<file path="src/rtl/if_fetch_unit.sv">
// Instruction-fetch producer for the IF/ID register: owns the fetch PC and runs a
// single-outstanding req/ready/rvalid handshake, presenting a NOP bubble when idle.
module if_fetch_unit #(
  parameter int                     PC_WIDTH = 32,
  parameter logic [PC_WIDTH-1:0]    RESET_PC = '0,
  parameter logic [31:0]            NOP_INST = 32'h00000013
) (
  input  logic                i_clk,
  input  logic                i_rst,
  input  logic                i_work_ena,
  input  logic                i_stall,
  input  logic                i_redirect_valid,
  input  logic [PC_WIDTH-1:0] i_redirect_pc,
  output logic                o_imem_req,
  output logic [PC_WIDTH-1:0] o_imem_addr,
  input  logic                i_imem_ready,
  input  logic                i_imem_rvalid,
  input  logic [31:0]         i_imem_rdata,
  output logic [PC_WIDTH-1:0] o_if_pc,
  output logic [31:0]         o_if_inst,
  output logic                o_if_valid
);

  typedef enum logic [1:0] {
    ST_IDLE,
    ST_REQ,
    ST_WAIT,
    ST_HOLD
  } state_t;

  state_t              r_state;
  state_t              w_state_nxt;
  logic [PC_WIDTH-1:0] r_pc;
  logic [PC_WIDTH-1:0] w_pc_nxt;
  logic                r_kill;
  logic                w_kill_nxt;
  logic [31:0]         r_buf;
  logic [31:0]         w_buf_nxt;
  logic [PC_WIDTH-1:0] w_redir_pc;
  logic                w_unused_lsbs;

  assign w_redir_pc    = {i_redirect_pc[PC_WIDTH-1:2], 2'b00};
  assign w_unused_lsbs = ^i_redirect_pc[1:0];

  always_ff @(posedge i_clk) begin
    if (i_rst) begin
      r_state <= ST_IDLE;
      r_pc    <= RESET_PC;
      r_kill  <= 1'b0;
      r_buf   <= NOP_INST;
    end else begin
      r_state <= w_state_nxt;
      r_pc    <= w_pc_nxt;
      r_kill  <= w_kill_nxt;
      r_buf   <= w_buf_nxt;
    end
  end

  always_comb begin
    w_state_nxt = r_state;
    w_pc_nxt    = r_pc;
    w_kill_nxt  = r_kill;
    w_buf_nxt   = r_buf;
    o_imem_req  = 1'b0;
    o_if_valid  = 1'b0;
    case (r_state)
      ST_IDLE: begin
        if (i_redirect_valid) begin
          w_pc_nxt = w_redir_pc;
        end else if (i_work_ena) begin
          w_state_nxt = ST_REQ;
        end
      end
      ST_REQ: begin
        // Gating with work_ena withdraws the request so no orphan response can follow.
        o_imem_req = i_work_ena;
        if (i_redirect_valid) begin
          w_pc_nxt = w_redir_pc;
        end
        if (o_imem_req && i_imem_ready) begin
          w_state_nxt = ST_WAIT;
          w_kill_nxt  = i_redirect_valid;
        end else if (!i_work_ena) begin
          w_state_nxt = ST_IDLE;
        end
      end
      ST_WAIT: begin
        if (i_redirect_valid) begin
          w_pc_nxt = w_redir_pc;
        end
        if (i_imem_rvalid) begin
          if (r_kill || i_redirect_valid) begin
            w_kill_nxt  = 1'b0;
            w_state_nxt = ST_REQ;
          end else begin
            w_buf_nxt   = i_imem_rdata;
            w_state_nxt = ST_HOLD;
          end
        end else if (i_redirect_valid) begin
          w_kill_nxt = 1'b1;
        end
      end
      ST_HOLD: begin
        o_if_valid = i_work_ena;
        if (i_redirect_valid) begin
          w_pc_nxt    = w_redir_pc;
          w_state_nxt = ST_REQ;
        end else if (i_work_ena && !i_stall) begin
          w_pc_nxt    = r_pc + PC_WIDTH'(4);
          w_state_nxt = ST_REQ;
        end
      end
      default: begin
        w_state_nxt = ST_IDLE;
      end
    endcase
  end

  assign o_imem_addr = r_pc;
  assign o_if_inst   = o_if_valid ? r_buf : NOP_INST;
  assign o_if_pc     = o_if_valid ? r_pc : '0;

endmodule

</file>
<file path="config.mk">
export PLATFORM = ihp-sg13g2
export DESIGN_NAME = if_fetch_unit
export DESIGN_NICKNAME = d
export VERILOG_FILES = /design/src/rtl/if_fetch_unit.sv
export SDC_FILE = /design/constraint.sdc
export NUM_CORES = 1
export LEC_CHECK = 0
export BUFFER_PORTS_ARGS = -buffer_cell sg13g2_buf_2
export CAP_MARGIN = 5
export CELL_PAD_IN_SITES_DETAIL_PLACEMENT = 1
export CELL_PAD_IN_SITES_GLOBAL_PLACEMENT = 1
export CORE_MARGIN = 20
export CORE_UTILIZATION = 41
export DETAILED_ROUTE_END_ITERATION = 6
export PLACE_DENSITY = 0.92
export SLEW_MARGIN = 15
export SYNTH_ARGS = -nofsm -noshare
export SYNTH_HDL_FRONTEND = slang
export SYNTH_SLANG_ARGS = --single-unit
</file>
<file path="constraint.sdc">
create_clock -name i_clk -period 2 [get_ports i_clk]
set_input_delay 0.5 -clock i_clk [delete_from_list [all_inputs] [get_ports i_clk]]
set_output_delay 0.5 -clock i_clk [all_outputs]
set_load 0.01 [all_outputs]
</file>
Yosys cells after proc, flatten, opt, wreduce, memory -nomap -nowiden
Index checks and enable logic that the tools add are counted.

Add/sub/neg operators: 1. Reductions and logical operators: 11. Equal/unequal tests: 12. Bitwise gates (word level): 1. Multiplexer cells: 22.

Operator list (count): $mux W32 (5); $pmux W32 S2 (1); $add A32 B3 Y32 const B (1); $mux W2 (8); $ne A3 B3 Y1 const B (4); $ne A2 B2 Y1 const B (4); $pmux W2 S4 (1); $mux W1 (6); $reduce_and A5 Y1 (1); $eq A2 B2 Y1 const B (2); $reduce_and A4 Y1 (1); $reduce_and A3 Y1 (1); $reduce_or A3 Y1 (1); $eq A2 B1 Y1 const B (1); $logic_and A1 B1 Y1 (2); $logic_not A2 Y1 (1); $ne A2 B1 Y1 const B (1); $pmux W1 S2 (1); $reduce_and A2 Y1 (1); $reduce_bool A2 Y1 (1); $logic_not A1 Y1 (1); $logic_or A1 B1 Y1 (1); $not A1 Y1 (1).

Logic and storage cells: 51. Bits in registers: 67.

Longest topological paths before layout
Gate-level depths: netlist of run 1.

Word-level depth: 5. Gate-level depth with buffers: 8.

Least setup slack after synthesis of run 1
OpenSTA, ideal clock, no wires.

Path kind: input-to-output. Start point: in i_work_ena. End point: out o_if_inst[10]. Arrival: 1.026 ns. Buffers on the path: 3. Data required time: 1.500 ns. Stages: 5. Slack: 0.474 ns. Path through: buf_2 > and2_1 > buf_2 > buf_1 > and2_1.

Cells in the longest elaborated chain, start to end: 2.

RTL lines: from (decl) (line 10) `input logic i_work_ena,`; $mux W1 (line 66) `case (r_state)`; $mux W32 (line 120) `assign o_if_inst = o_if_valid ? r_buf : NOP_INST;`; to (decl) (line 20) `output logic [31:0] o_if_inst,`.

No other way between the ends.

Worst setup path in the final report of run 1
Start point: reg r_state[0]. End point: out o_if_inst[12].

Cells in the longest elaborated chain, start to end: 3.

RTL lines: from (decl) (line 31) `state_t r_state;`; from (signal assigned) (line 52) `r_state <= w_state_nxt;`; $eq A2 B2 Y1 (line 66); $mux W1 (line 66); $mux W32 (line 120).

No other way between the ends.

==> summary by stage, run 1 <==
Outcome
The flow ran to the end, but the final reports show violations. The checks that failed: max-fanout violations.

Routing
The count of TritonRoute iterations in the first routing pass is 4. After detailed routing, the number of vias per cell comes to 5.54. The count of nets left with antenna violations once routing finished came out at 0. The per-cell routed wire length is 27.7 microns.

Across all layers, the routed design uses 4251 vias. The DRC marker count from the first detailed-route iteration is 213. The final wirelength is 21300 microns. For this run, design rule violations remaining after detail routing come to 0.

Synthesis
The cell accounting for the most synthesized area is dfrbpq_1. The fraction of synthesized cell area taken by the top area cell type is 44.1%. The synthesized flop and latch total is 65. The mean area per synthesized cell is 14.4 sq um.

In the synthesized netlist, the cells that appear most often are nand2_1, and2_1, dfrbpq_1. Counting distinct cell types in the post-synthesis netlist gives 35. By area the synthesized netlist is led by dfrbpq_1, nand2_1, and2_1, a21oi_1, o21ai_1. In the synthesized netlist, the number of instances is 502. The sequential-to-total area share from yosys stat is 44.1%.

The most common cell in the netlist is nand2_1. The mapped netlist covers 7220 sq um. The predominant post-synthesis flop cell is dfrbpq_1. The number of synthesis warnings is 1.

Cells and area
The repair_antennas step left the layout with diodes totalling 0. Of the cells placed in the final design, the portion with a size suffix greater than 1 is 25.0%. The net count of the finished layout is 825. The layout overhead on the synthesized area is 33.0%. Once layout is complete, the utilization of the core stands at 56.4%.

After filler insertion, the fill cell instance count of the layout stands at 1278.

Clocking
The clock tree buffer depth is 2. At the later pin of the worst-skew pair, clock insertion delay measures 0.33 ns. After clock tree synthesis, the clock-pin slew on the worst setup and hold paths is 0.04 ns. The buffer cell driving the clock tree root is buf_4. The TritonCTS buffer count is 17.

The number of buffers added for setup after CTS is 0. Clock tree synthesis found a total of 65 sinks. TritonCTS built the clock tree.

The H-tree generated during clock tree synthesis spans 4 levels.

Power and ir drop
Dividing total power by cell area gives a power density of 321 nW/um^2. The analysis attributes to cell leakage a power of 425 nW. The total power draw is 3.08 mW. The worst IR drop on VDD is 5.95 mV.

Placement
Timing analysis after detailed placement gives a worst setup slack of 0.198 ns. Detailed placement finished with a half-perimeter wire length of 17400 microns. Buffers placed on the I/O ports in this run total 162. The placer's final routability congestion estimate is 0.588.

Setup path
The largest stage delay on the critical path is 0.24 ns. The endpoint identified for the worst register-to-register timing path is o_imem_addr[13]. The reg-to-reg setup timing slack is 0.48 ns. Walking the worst path, the cells encountered are and2_1, and2_1, buf_4, buf_1, and2_1, buf_2. The most frequent cell on the critical path is and2_1. The number of cells on the worst reg-to-reg path is 7.

For this design, the slowest cell found on the critical path is dfrbpq_1. The startpoint of the lowest-slack register-to-register path is o_imem_addr[2]. The endpoint arrival time on the critical path is 1.33 ns. The worst setup path is launched from a register.

The start-to-end type of the worst setup path is reg -> out. The critical-path maximum fanout is 8. In this run the worst setup path begins at r_state[0]. Following the worst setup path forward leads to its endpoint at o_if_inst[12].

The worst path required time is 1.50 ns. The endpoint kind of the worst setup timing path is a primary output.

Die
169 I/O pins were placed. The initial utilization of the core area, before any placement, comes to 42.4%. The die covers 29800 sq um. The total area inside the core boundary comes to 17000 sq um. The die is 173 microns tall. The number of tap cells inserted is 0. The floorplan has 34 rows.

In this run the horizontal extent of the chip is 173 microns.

STA
The clock period could shrink to 1.83 ns. Summed over all failing endpoints, the final setup total negative slack is 0 ns. The final max-slew violation count is 0. The worst pin sits at a relative slew slack of 86.0%.

Dividing the final minimum period by the clock period gives 91.4%. Across all setup checks in the final design, the least slack found is 0.171 ns. The worst clock skew is 0.00391 ns. The maximum clock rate is 547 MHz.

Setup violations remaining at the end of the flow were counted as 0. The slew at the pin closest to its max-slew limit is 0.352 ns. Setup repair after global routing left no endpoint under its margin. The number of endpoints with negative hold slack in the final report is 0. The number of max-fanout violations in the final report is 1.

Worst hold path
In this run the most critical hold path is launched from r_buf[11]. The path class of the tightest hold or removal check is reg -> reg.

Global routing
The overall overflow remaining after global route is 0. The number of global-route vias before repair is 4459. Entering global routing, the biggest net connects 17 pins. The initial antenna violation count is 0. The first-pass GRT wire length is 31400 microns. The total routing usage reported by global routing is 9.54%.

Run
Max-cap violations in this run came to 0.
-- layer usage --
layer | routed length (microns) | global-route usage, %
Metal2 | 11600 | 25.3
Metal3 | 8960 | 13.9
Metal4 | 709 | 0.263
Metal5 | 0 | 0
-- state kept, by name, summed over array words and instances, names as in the netlist --
| register | flops |
|---|---|
| r_state | 2 |
| r_buf | 32 |
| r_kill | 1 |
| o_imem_addr | 30 |
-- cell type report --
type	instances	area (sq um)	share of cell area [%]
repair buffers	213	1860	19.3
inverters	11	59.9	0.623
tie cells	69	501	5.21
clock buffers	17	392	4.08
flip-flops and latches	65	3180	33.2
multi-input cells	377	3530	36.7
clock inverters	15	81.6	0.850
-- critical path, delay by kind of cell, from the launching register on --
family	cells	cell delay (ns)
buffers and inverters	3	0.40
and+or+nand+nor	3	0.35
DFF	1	0.24
-- worst min path at each step --
stage	endpoint	cells past startpoint
6_report	r_buf[11]	2
4_1_cts	r_buf[11]	2
3_5_place_dp	r_buf[11]	2
2_1_floorplan	r_buf[10]	2
3_3_place_gp	r_buf[10]	2
5_1_grt	o_imem_addr[7]	3
-- cell families (layout without fill, tap and decap cells) --
kind of cell | count (synthesis) | count (layout) | share of synthesized area [%]
other | 2 | 69 | 0.201
AO/OA/AOI/OAI | 93 | 93 | 12.6
AND/OR/NAND/NOR | 273 | 273 | 33.7
XOR/XNOR | 6 | 6 | 1.21
multiplexers | 5 | 5 | 1.26
buffers and inverters | 58 | 256 | 6.88
flip-flops | 65 | 65 | 44.1
-- layout by cell type, fill, tap and decap left out, types with 5 or more instances in the layout --
cell / instances
dfrbpq_1: 65
nand4_1: 10
nand2b_1: 8
inv_1: 26
buf_8: 16
buf_2: 164
nor4_1: 10
a221oi_1: 10
nor3_1: 14
buf_1: 47
and3_1: 10
nor2b_1: 6
nor2_1: 18
a21oi_1: 51
and2_1: 71
xnor2_1: 5
nand3_1: 15
tiehi: 65
o21ai_1: 26
nand2_1: 92
mux2_1: 5
-- power breakdown --
group	internal, mW	switching, mW
Combinational	0.0893	0.116
Clock	0.625	0.419
Sequential	1.80	0.0365
Total	2.51	0.572
-- metrics by stage --
step,hold slack (ns),instance area (sq um),instances
finish,0.298,9600,767
global route,0.318,9600,767
CTS,0.301,9600,767
detailed placement,0.292,9130,735
global placement,0.285,9130,735
floorplan,0.277,7710,569
-- repair_timing --
action,4_1_cts,5_1_grt
hold buffers,0,0
setup endpoints to repair,0,14
gates resized for setup,0,2
Power figures use the tool's default switching activity.
==> inputs of run 2 (changes only) <==
- CELL_PAD_IN_SITES_DETAIL_PLACEMENT: 1 -> 0
==> run 2 against run 1 <==
- the run still ends with max-fanout violations unresolved
- clock skew rose by 0.0053 ns
- cell area did not move
- global-route usage fell by 0.83 points
- sequential power barely moved
- first-iteration DRC count rose by 44%
- clock power barely moved
- wire length fell by 8.5%
==> summary by stage, run 2 (same netlist as run 1, synthesis figures left out) <==
Placement
The total instance count after detailed placement is 735 (unchanged). The quantity of I/O buffers inserted on ports is 162 (unchanged). The half-perimeter wire length after detailed placement is 15800 microns (-9.2%). The area after detailed placement is 9130 sq um (unchanged). The placer's final routability congestion estimate is 0.588 (unchanged).

STA
Setup repair after global routing left no endpoint under its margin. The total negative setup slack came to 0 ns (unchanged). The slew at the pin closest to its max-slew limit is 0.343 ns (-0.00857 ns). The final count of negative-setup-slack endpoints is 0 (unchanged). The worst hold slack is 0.297 ns (-0.000887 ns). The post-layout minimum cycle time is 1.81 ns (-0.0142 ns). The relative slew slack was 86.3% (+0.34 points). The number of max-fanout violations in the final report came to 1 (unchanged). The share of the clock period used by the worst path after layout is 90.7% (-0.71 points). The maximum clock rate is 551 MHz (+0.78%). The number of endpoints with negative hold slack in the final report was 0 (unchanged). The final max-slew violation count came to 0 (unchanged).

The worst clock skew is 0.00925 ns (+0.00533 ns).

Routing
The final wirelength came to 19500 microns (-8.5%). The length of routed Metal3 wiring is 8620 microns (-3.8%). The final antenna-violating net count came to 0 (unchanged). The vias after detailed routing is 4229 (-0.52%).

The count of TritonRoute iterations in the first routing pass is 4 (unchanged). The per-cell via count in the routed design is 5.51 (-0.52%). The per-cell routed wire length is 25.4 microns (-8.5%). The number of remaining DRC errors came to 0 (unchanged). The DRC marker count from the first detailed-route iteration is 306 (+44%). The wire length on Metal4 is 606 microns (-15%). The sum of routed wire segments on Metal2 is 10200 microns (-12%). The highest routed metal layer is Metal4.

Global routing
The initial antenna violation count is 0 (unchanged). The largest net degree at the start of global routing came to 17 (unchanged). The overall overflow remaining after global route is 0 (unchanged). The total routing usage reported by global routing is 8.71% (-0.83 points). The first-pass GRT wire length came to 28600 microns (-8.7%). The number of global-route vias before repair is 4214 (-5.5%).

Power and ir drop
The internal power is 2.51 mW (about the same). The leakage dissipation was 507 nW (+19%). The worst IR drop on VDD was 4.90 mV (-18%). The switching power summed over all nets is 0.557 mW (-2.6%).

The fraction of power consumed by sequential logic was 59.7% (+0.3 points). The power density normalized to cell area came to 319 nW/um^2 (-0.48%). The switching part of the total power is 18.2% (-0.39 points). The relative contribution of the clock network to total power is 33.8% (about the same).

The combinational cell fraction of total power was 6.5% (-0.2 points).

Clocking
The sink count of the clock tree is 65 (unchanged). The TritonCTS buffer count is 17 (unchanged). CTS placed an instance of buf_4 at the clock tree root.

The clock tree buffer depth came to 2 (unchanged). TritonCTS built the clock tree. The number of levels the H-tree was split into is 4 (unchanged). The clock latency of the later-clocked register in the worst-skew pair is 0.34 ns (about the same).

The clock-pin transition on the worst setup and hold timing paths is 0.03 ns (about the same). The number of buffers added for setup after CTS was 0 (unchanged).

Cells and area
The layout overhead on the synthesized area is 33.0% (unchanged). The flip-flop count of the largest register after layout is 32 (unchanged). The number of diodes was 0 (unchanged). The number of non-filler instances in the completed layout is 767 (unchanged).

r_buf holds more flip-flops than any other register. The final net count is 825 (unchanged). The sequential standard cell area is 3180 sq um (unchanged). The final-layout fill cell count was 988 (-23%). The final instance area is 9600 sq um (unchanged).

The area of combinational cells with multiple inputs is 3530 sq um (unchanged). Leaving out fill and tap cells, the most frequent cells in the layout are buf_2, nand2_1, and2_1, dfrbpq_1, tiehi. The library cell used most frequently in the layout, excluding fill and tap cells, is buf_2.

The fraction of final layout cells with drive strength greater than 1 is 25.0% (unchanged).

Setup path
Walking the worst path, the cells encountered are and2_1, and2_1, buf_2, buf_1, and2_1, buf_2. The start-to-end type of the worst setup path is reg -> out. In this design, the critical path's most frequently occurring cell is and2_1. Among all stages on the critical path, the largest delay is contributed by dfrbpq_1. The critical-path maximum fanout came to 8 (unchanged).

The largest stage delay on the critical path is 0.24 ns (about the same). The number of cell instances on the worst register-to-register path is 5 (-2). The endpoint arrival time on the critical path was 1.31 ns (-0.02 ns).

The worst path required time is 1.50 ns (about the same). The worst register-to-register path begins at o_imem_addr[7]. The kind of start point of the critical path is a register.

The reg-to-reg setup timing slack is 0.55 ns (+0.07 ns). The endpoint kind of the worst setup timing path is a primary output. The reg-to-reg critical path endpoint is o_imem_addr[22].

Run
The reported max-cap violation count is 0 (unchanged).

Worst hold path
For hold timing, the worst endpoint is r_buf[26]. The type of the tightest min-delay check is reg -> reg. In this run the most critical hold path is launched from r_buf[26]. The cell depth of the worst min-delay path is 2 (unchanged).

Die
The row count is 34 (unchanged). The I/O pin count is 169 (unchanged). The number of tap cells inserted came to 0 (unchanged).

The horizontal die dimension was 173 microns (unchanged). The full die area was 29800 sq um (unchanged). The core footprint is 17000 sq um (unchanged). The die span in y is 173 microns (unchanged). The initial core utilization was 42.4% (unchanged).

Outcome
The final reports fail on max-fanout violations. The flow ran to the end, but the final reports show violations.
## run 2: cell counts in the layout (fill, tap and decap cells not counted)
No cell type changed its count.
## run 2: worst max path at each step
stage                    start             to  slack, ns
floorplan           i_work_ena  o_if_inst[10]       0.47
global placement    i_work_ena    o_if_pc[15]       0.24
detailed placement  i_work_ena    o_if_pc[16]       0.22
CTS                 r_state[0]    o_if_pc[16]       0.11
global route        r_state[0]    o_if_pc[15]       0.02
finish              r_state[0]    o_if_pc[16]       0.19
## run 2: timing repair
| item | CTS | global route |
|---|---|---|
| hold buffers | 0 | 0 |
| setup endpoints to repair | 0 | 14 |
| hold endpoints to repair | 0 | 0 |
| gates resized for setup | 0 | 2 |
## run 2: metrics by stage
| step | power (mW) | setup slack, ns | utilization (%) |
|---|---|---|---|
| floorplan | 1.95 | 0.474 | - |
| global placement | 2.04 | 0.237 | 53.6 |
| detailed placement | 2.05 | 0.221 | 53.6 |
| CTS | 3.09 | 0.105 | 56.4 |
| global route | 3.18 | 0.0219 | 56.4 |
| finish | 3.07 | 0.185 | 56.4 |
## run 2: worst max-delay path, delay by kind of cell (launching register included)
family        cells  cell delay [ns]
buf+inv           3             0.39
flops             1             0.24
simple gates      3             0.34
## run 2: metal layers
layer   up-vias  GRT usage, %
Metal5        -             0
Metal4        0         0.216
Metal3      124          13.6
Metal2     1909          22.0
Metal1     2196             -
## run 2: final cells by class
class | instances | share of cell area, %
clock inverters | 15 | 0.850
multi-input cells | 377 | 36.7
repair buffers | 213 | 19.3
flip-flops and latches | 65 | 33.2
clock buffers | 17 | 4.08
tie cells | 69 | 5.21
inverters | 11 | 0.623
## run 2: power by group through the flow
stage               Combinational, mW  Sequential [mW]  Clock, mW
global placement                0.194             1.85          0
global route                    0.222             1.83       1.12
floorplan                       0.103             1.84          0
CTS                             0.198             1.83       1.06
finish                          0.200             1.83       1.04
detailed placement              0.197             1.85          0
==> inputs of run 3 (changes only) <==
- ABC_AREA: default -> 1
- CORE_UTILIZATION: 41 -> 40
==> run 3 against run 2 <==
- the flow finishes with violations (max-fanout violations, negative setup slack)
- clock power barely moved
- cell area decreased by 0.40%
- critical path depth increased by 9
- sequential cell count unchanged
- clock skew is 0.0012 ns lower
- sequential power up 8%
- via count down 6.4%
- die area is 1.7% lower
- total power grew 12%
- wire length decreased by 7.2%
- largest cell class is now sequential cells
- highest routed layer unchanged
==> summary by stage, run 3 <==
Routing
The per-cell via count in the routed design came to 4.99 (-9.4%). The length of routed Metal3 wiring is 8610 microns (about the same). The number of remaining DRC errors is 0 (unchanged). The sum of routed wire segments on Metal2 is 9210 microns (-10%). The per-cell routed wire length is 22.8 microns (-10%). The count of TritonRoute iterations in the first routing pass is 4 (unchanged).

The wire length on Metal4 is 240 microns (-60%). The vias after detailed routing is 3960 (-6.4%). The final antenna-violating net count is 0 (unchanged). The DRC marker count from the first detailed-route iteration is 192 (-37%). The final wirelength is 18100 microns (-7.2%).

Clocking
The TritonCTS buffer count was 17 (unchanged). The buffer cell driving the clock tree root is buf_4. The clock-pin transition on the worst setup and hold timing paths is 0.03 ns (about the same). The clock latency of the later-clocked register in the worst-skew pair is 0.33 ns (about the same). The number of levels the H-tree was split into was 4 (unchanged).

The sink count of the clock tree came to 65 (unchanged). TritonCTS built the clock tree. The clock tree buffer depth is 2 (unchanged). The number of buffers inserted by hold repair at cts is 0 (unchanged).

Placement
The area after detailed placement is 8970 sq um (-1.7%). The placer's final routability congestion estimate is 0.584 (-0.63%). The quantity of I/O buffers inserted on ports is 162 (unchanged).

The half-perimeter wire length after detailed placement is 15000 microns (-5.2%).

Synthesis
The most common cell in the netlist is inv_1. The synthesized flop and latch total came to 65 (unchanged). The sequential-to-total area share from yosys stat is 46.2% (+2.1 points). By area the synthesized netlist is led by dfrbpq_1, o21ai_1, a21oi_1, nor2_1, inv_1. The instance count of the mapped netlist is 502 (unchanged).

Among all flip-flop cells after synthesis, the most frequent one is dfrbpq_1. The cell area after technology mapping was 6890 sq um (-4.6%). The fraction of synthesized cell area taken by the top area cell type was 46.2% (+2.1 points). The number of synthesis warnings is 1 (unchanged). The number of different library cells in the post-synthesis netlist is 26 (-26%). Sorting the synthesized cells by how often they occur yields inv_1, o21ai_1, nor2_1.

The cell accounting for the most synthesized area is dfrbpq_1. The mean area per synthesized cell came to 13.7 sq um (-4.6%).

Run
The reported max-cap violation count is 0 (unchanged).

Cells and area
The flip-flop count of the largest register after layout is 32 (unchanged). The final-layout fill cell count was 1006 (+1.8%). Leaving out fill and tap cells, the most frequent cells in the layout are buf_2, inv_1, o21ai_1, nor2_1, tiehi. The final instance area is 9570 sq um (-0.40%). The fraction of final layout cells with drive strength greater than 1 is 26.4% (+1.3 points).

The register bank with the most flops is r_buf. The final net count came to 851 (+3.2%). The utilization after layout is 56.8% (+0.39 points). The number of diodes is 0 (unchanged). Leaving out fill and tap cells, the most frequent cell in the layout is buf_2.

The layout overhead on the synthesized area is 38.8%.

Worst hold path
The path class of the tightest hold or removal check is reg -> reg. The hold path endpoint is r_buf[11]. The cell depth of the worst min-delay path came to 2 (unchanged). In this run the most critical hold path is launched from r_buf[11].

Setup path
The reg-to-reg critical path endpoint is o_imem_addr[28]. The endpoint kind of the worst setup timing path is a register. The number of cell instances on the worst register-to-register path is 15 (+10). The worst path required time is 2.20 ns (+0.70 ns).

The most frequent cell on the critical path is nor3_2. The largest stage delay on the critical path is 0.20 ns (-0.04 ns). The slowest stage of the critical path belongs to the cell dfrbpq_2. By startpoint and endpoint, the worst setup path is classified as reg -> reg.

The endpoint arrival time on the critical path was 2.29 ns (+0.98 ns). The worst setup path is launched from a register. The startpoint of the lowest-slack register-to-register path is o_imem_addr[2]. The critical-path maximum fanout came to 4 (-4). The reg-to-reg setup timing slack came to -0.09 ns (-0.64 ns). The critical path goes through nand2_2, nor3_2, nand4_1, buf_2, nor3_2, nand4_1, nor3_2, nand4_1, nor3_2, nand3_1, nor2_2, nand2_2, xnor2_1, o21ai_1, a21oi_1.

Power and ir drop
The total power draw is 3.45 mW (+12%). The leakage dissipation was 496 nW (-2.3%). The power density normalized to cell area came to 361 nW/um^2 (+13%).

The worst IR drop on VDD came to 4.13 mV (-16%).

Die
The I/O pin count is 169 (unchanged). The die span in y was 171 microns (-0.87%). The horizontal die dimension is 171 microns (-0.87%). The row count is 34 (unchanged).

The core footprint is 16800 sq um (-1.1%). The full die area was 29300 sq um (-1.7%). The number of tap cells inserted is 0 (unchanged).

The initial core utilization is 40.9% (-1.5 points).

Global routing
The overall overflow remaining after global route came to 0 (unchanged). The largest net degree at the start of global routing came to 17 (unchanged). The first-pass GRT wire length came to 27300 microns (-4.6%). The total routing usage reported by global routing was 8.32% (-0.39 points). The number of global-route vias before repair is 4151 (-1.5%). The initial antenna violation count is 0 (unchanged).

STA
The number of max-fanout violations in the final report is 1 (unchanged). Setup repair after global routing could not meet its margin everywhere. The post-route worst setup slack is -0.0890 ns (-0.274 ns). The number of endpoints with negative hold slack in the final report is 0 (unchanged). The final max-slew violation count is 0 (unchanged). The slew at the pin closest to its max-slew limit is 0.215 ns (-0.129 ns). The share of the clock period used by the worst path after layout was 104% (+14 points).

The worst clock skew was 0.00800 ns (-0.00125 ns). The maximum clock rate was 479 MHz (-13%). The post-layout minimum cycle time is 2.09 ns (+0.274 ns). The relative slew slack came to 91.4% (+5.1 points). The final count of negative-setup-slack endpoints was 7 (+7).

Outcome
The run finished, with violations left. The checks that failed: max-fanout violations, negative setup slack.
## run 3: changes by cell type in the layout (fill, tap and decap cells not counted), moves of 10 or more
cell,previous run,this run
inv_1,26,89
a21o_1,2,15
nor3_1,14,4
nor4_1,10,0
and2_1,71,1
and3_1,10,0
nor2_1,18,67
nand2_1,92,44
o21ai_1,26,70
## run 3: per-stage QoR
step	instances	setup WS [ns]	TNS, ns	hold WS (ns)
5_1_grt	793	-0.221	-1.48	0.312
3_5_place_dp	750	-0.115	-0.370	0.285
3_3_place_gp	750	-0.0299	-0.0937	0.280
6_report	793	-0.0890	-0.392	0.290
4_1_cts	791	-0.0649	-0.290	0.295
2_1_floorplan	569	-0.143	-0.638	0.269
## run 3: worst max-delay path by stage
stage	depth (start not counted)	start	slack, ns	to
2_1_floorplan	16	o_imem_addr[3]	-0.14	o_imem_addr[31]
3_3_place_gp	14	o_imem_addr[2]	-0.03	o_imem_addr[28]
3_5_place_dp	14	o_imem_addr[5]	-0.11	o_imem_addr[28]
4_1_cts	17	o_imem_addr[3]	-0.06	o_imem_addr[31]
5_1_grt	16	o_imem_addr[2]	-0.22	o_imem_addr[31]
6_report	15	o_imem_addr[2]	-0.09	o_imem_addr[28]
## run 3: cell type report
| cell class | instances | area (sq um) | area share, % |
|---|---|---|---|
| sequential | 65 | 3190 | 33.3 |
| tie | 69 | 501 | 5.24 |
| inverter | 77 | 425 | 4.44 |
| clock inverter | 15 | 81.6 | 0.854 |
| multi-input combinational | 322 | 2970 | 31.1 |
| clock buffer | 17 | 392 | 4.10 |
| timing repair buffer | 228 | 2000 | 21.0 |
## run 3: logic make-up (layout without fill, tap and decap cells)
family          count (synthesis)  after routing  share of synthesized area [%]
other cells                     2             69                          0.211
compound gates                160            160                           22.8
xor+xnor                       12             12                           2.53
simple gates                  150            150                           17.6
flops                          65             65                           46.2
buf+inv                       113            337                           10.7
## run 3: worst max-delay path, delay by kind of cell (launching register included)
family | cells | cell delay (ns)
AOI/OAI and AO/OA | 2 | 0.21
DFF | 1 | 0.20
buffers and inverters | 1 | 0.11
xor gates and xnor gates | 1 | 0.11
and+or+nand+nor | 11 | 1.34
## run 3: timing repair
action	4_1_cts	5_1_grt
setup buffers	9	2
gates resized for setup	2	5
pin swaps	7	3
setup endpoints to repair	7	17
## run 3: where the power goes
part | switching [mW] | internal [mW]
sequential | 0.0495 | 1.92
combinational | 0.277 | 0.182
clock | 0.395 | 0.624
## run 3: metal layers
metal   part of all wire, %  up-vias  track usage, %
Metal5                    0        -               0
Metal3                   48       52            14.0
Metal2                   51     1721            20.0
Metal1                    -     2187               -
Metal4                  1.3        0               0
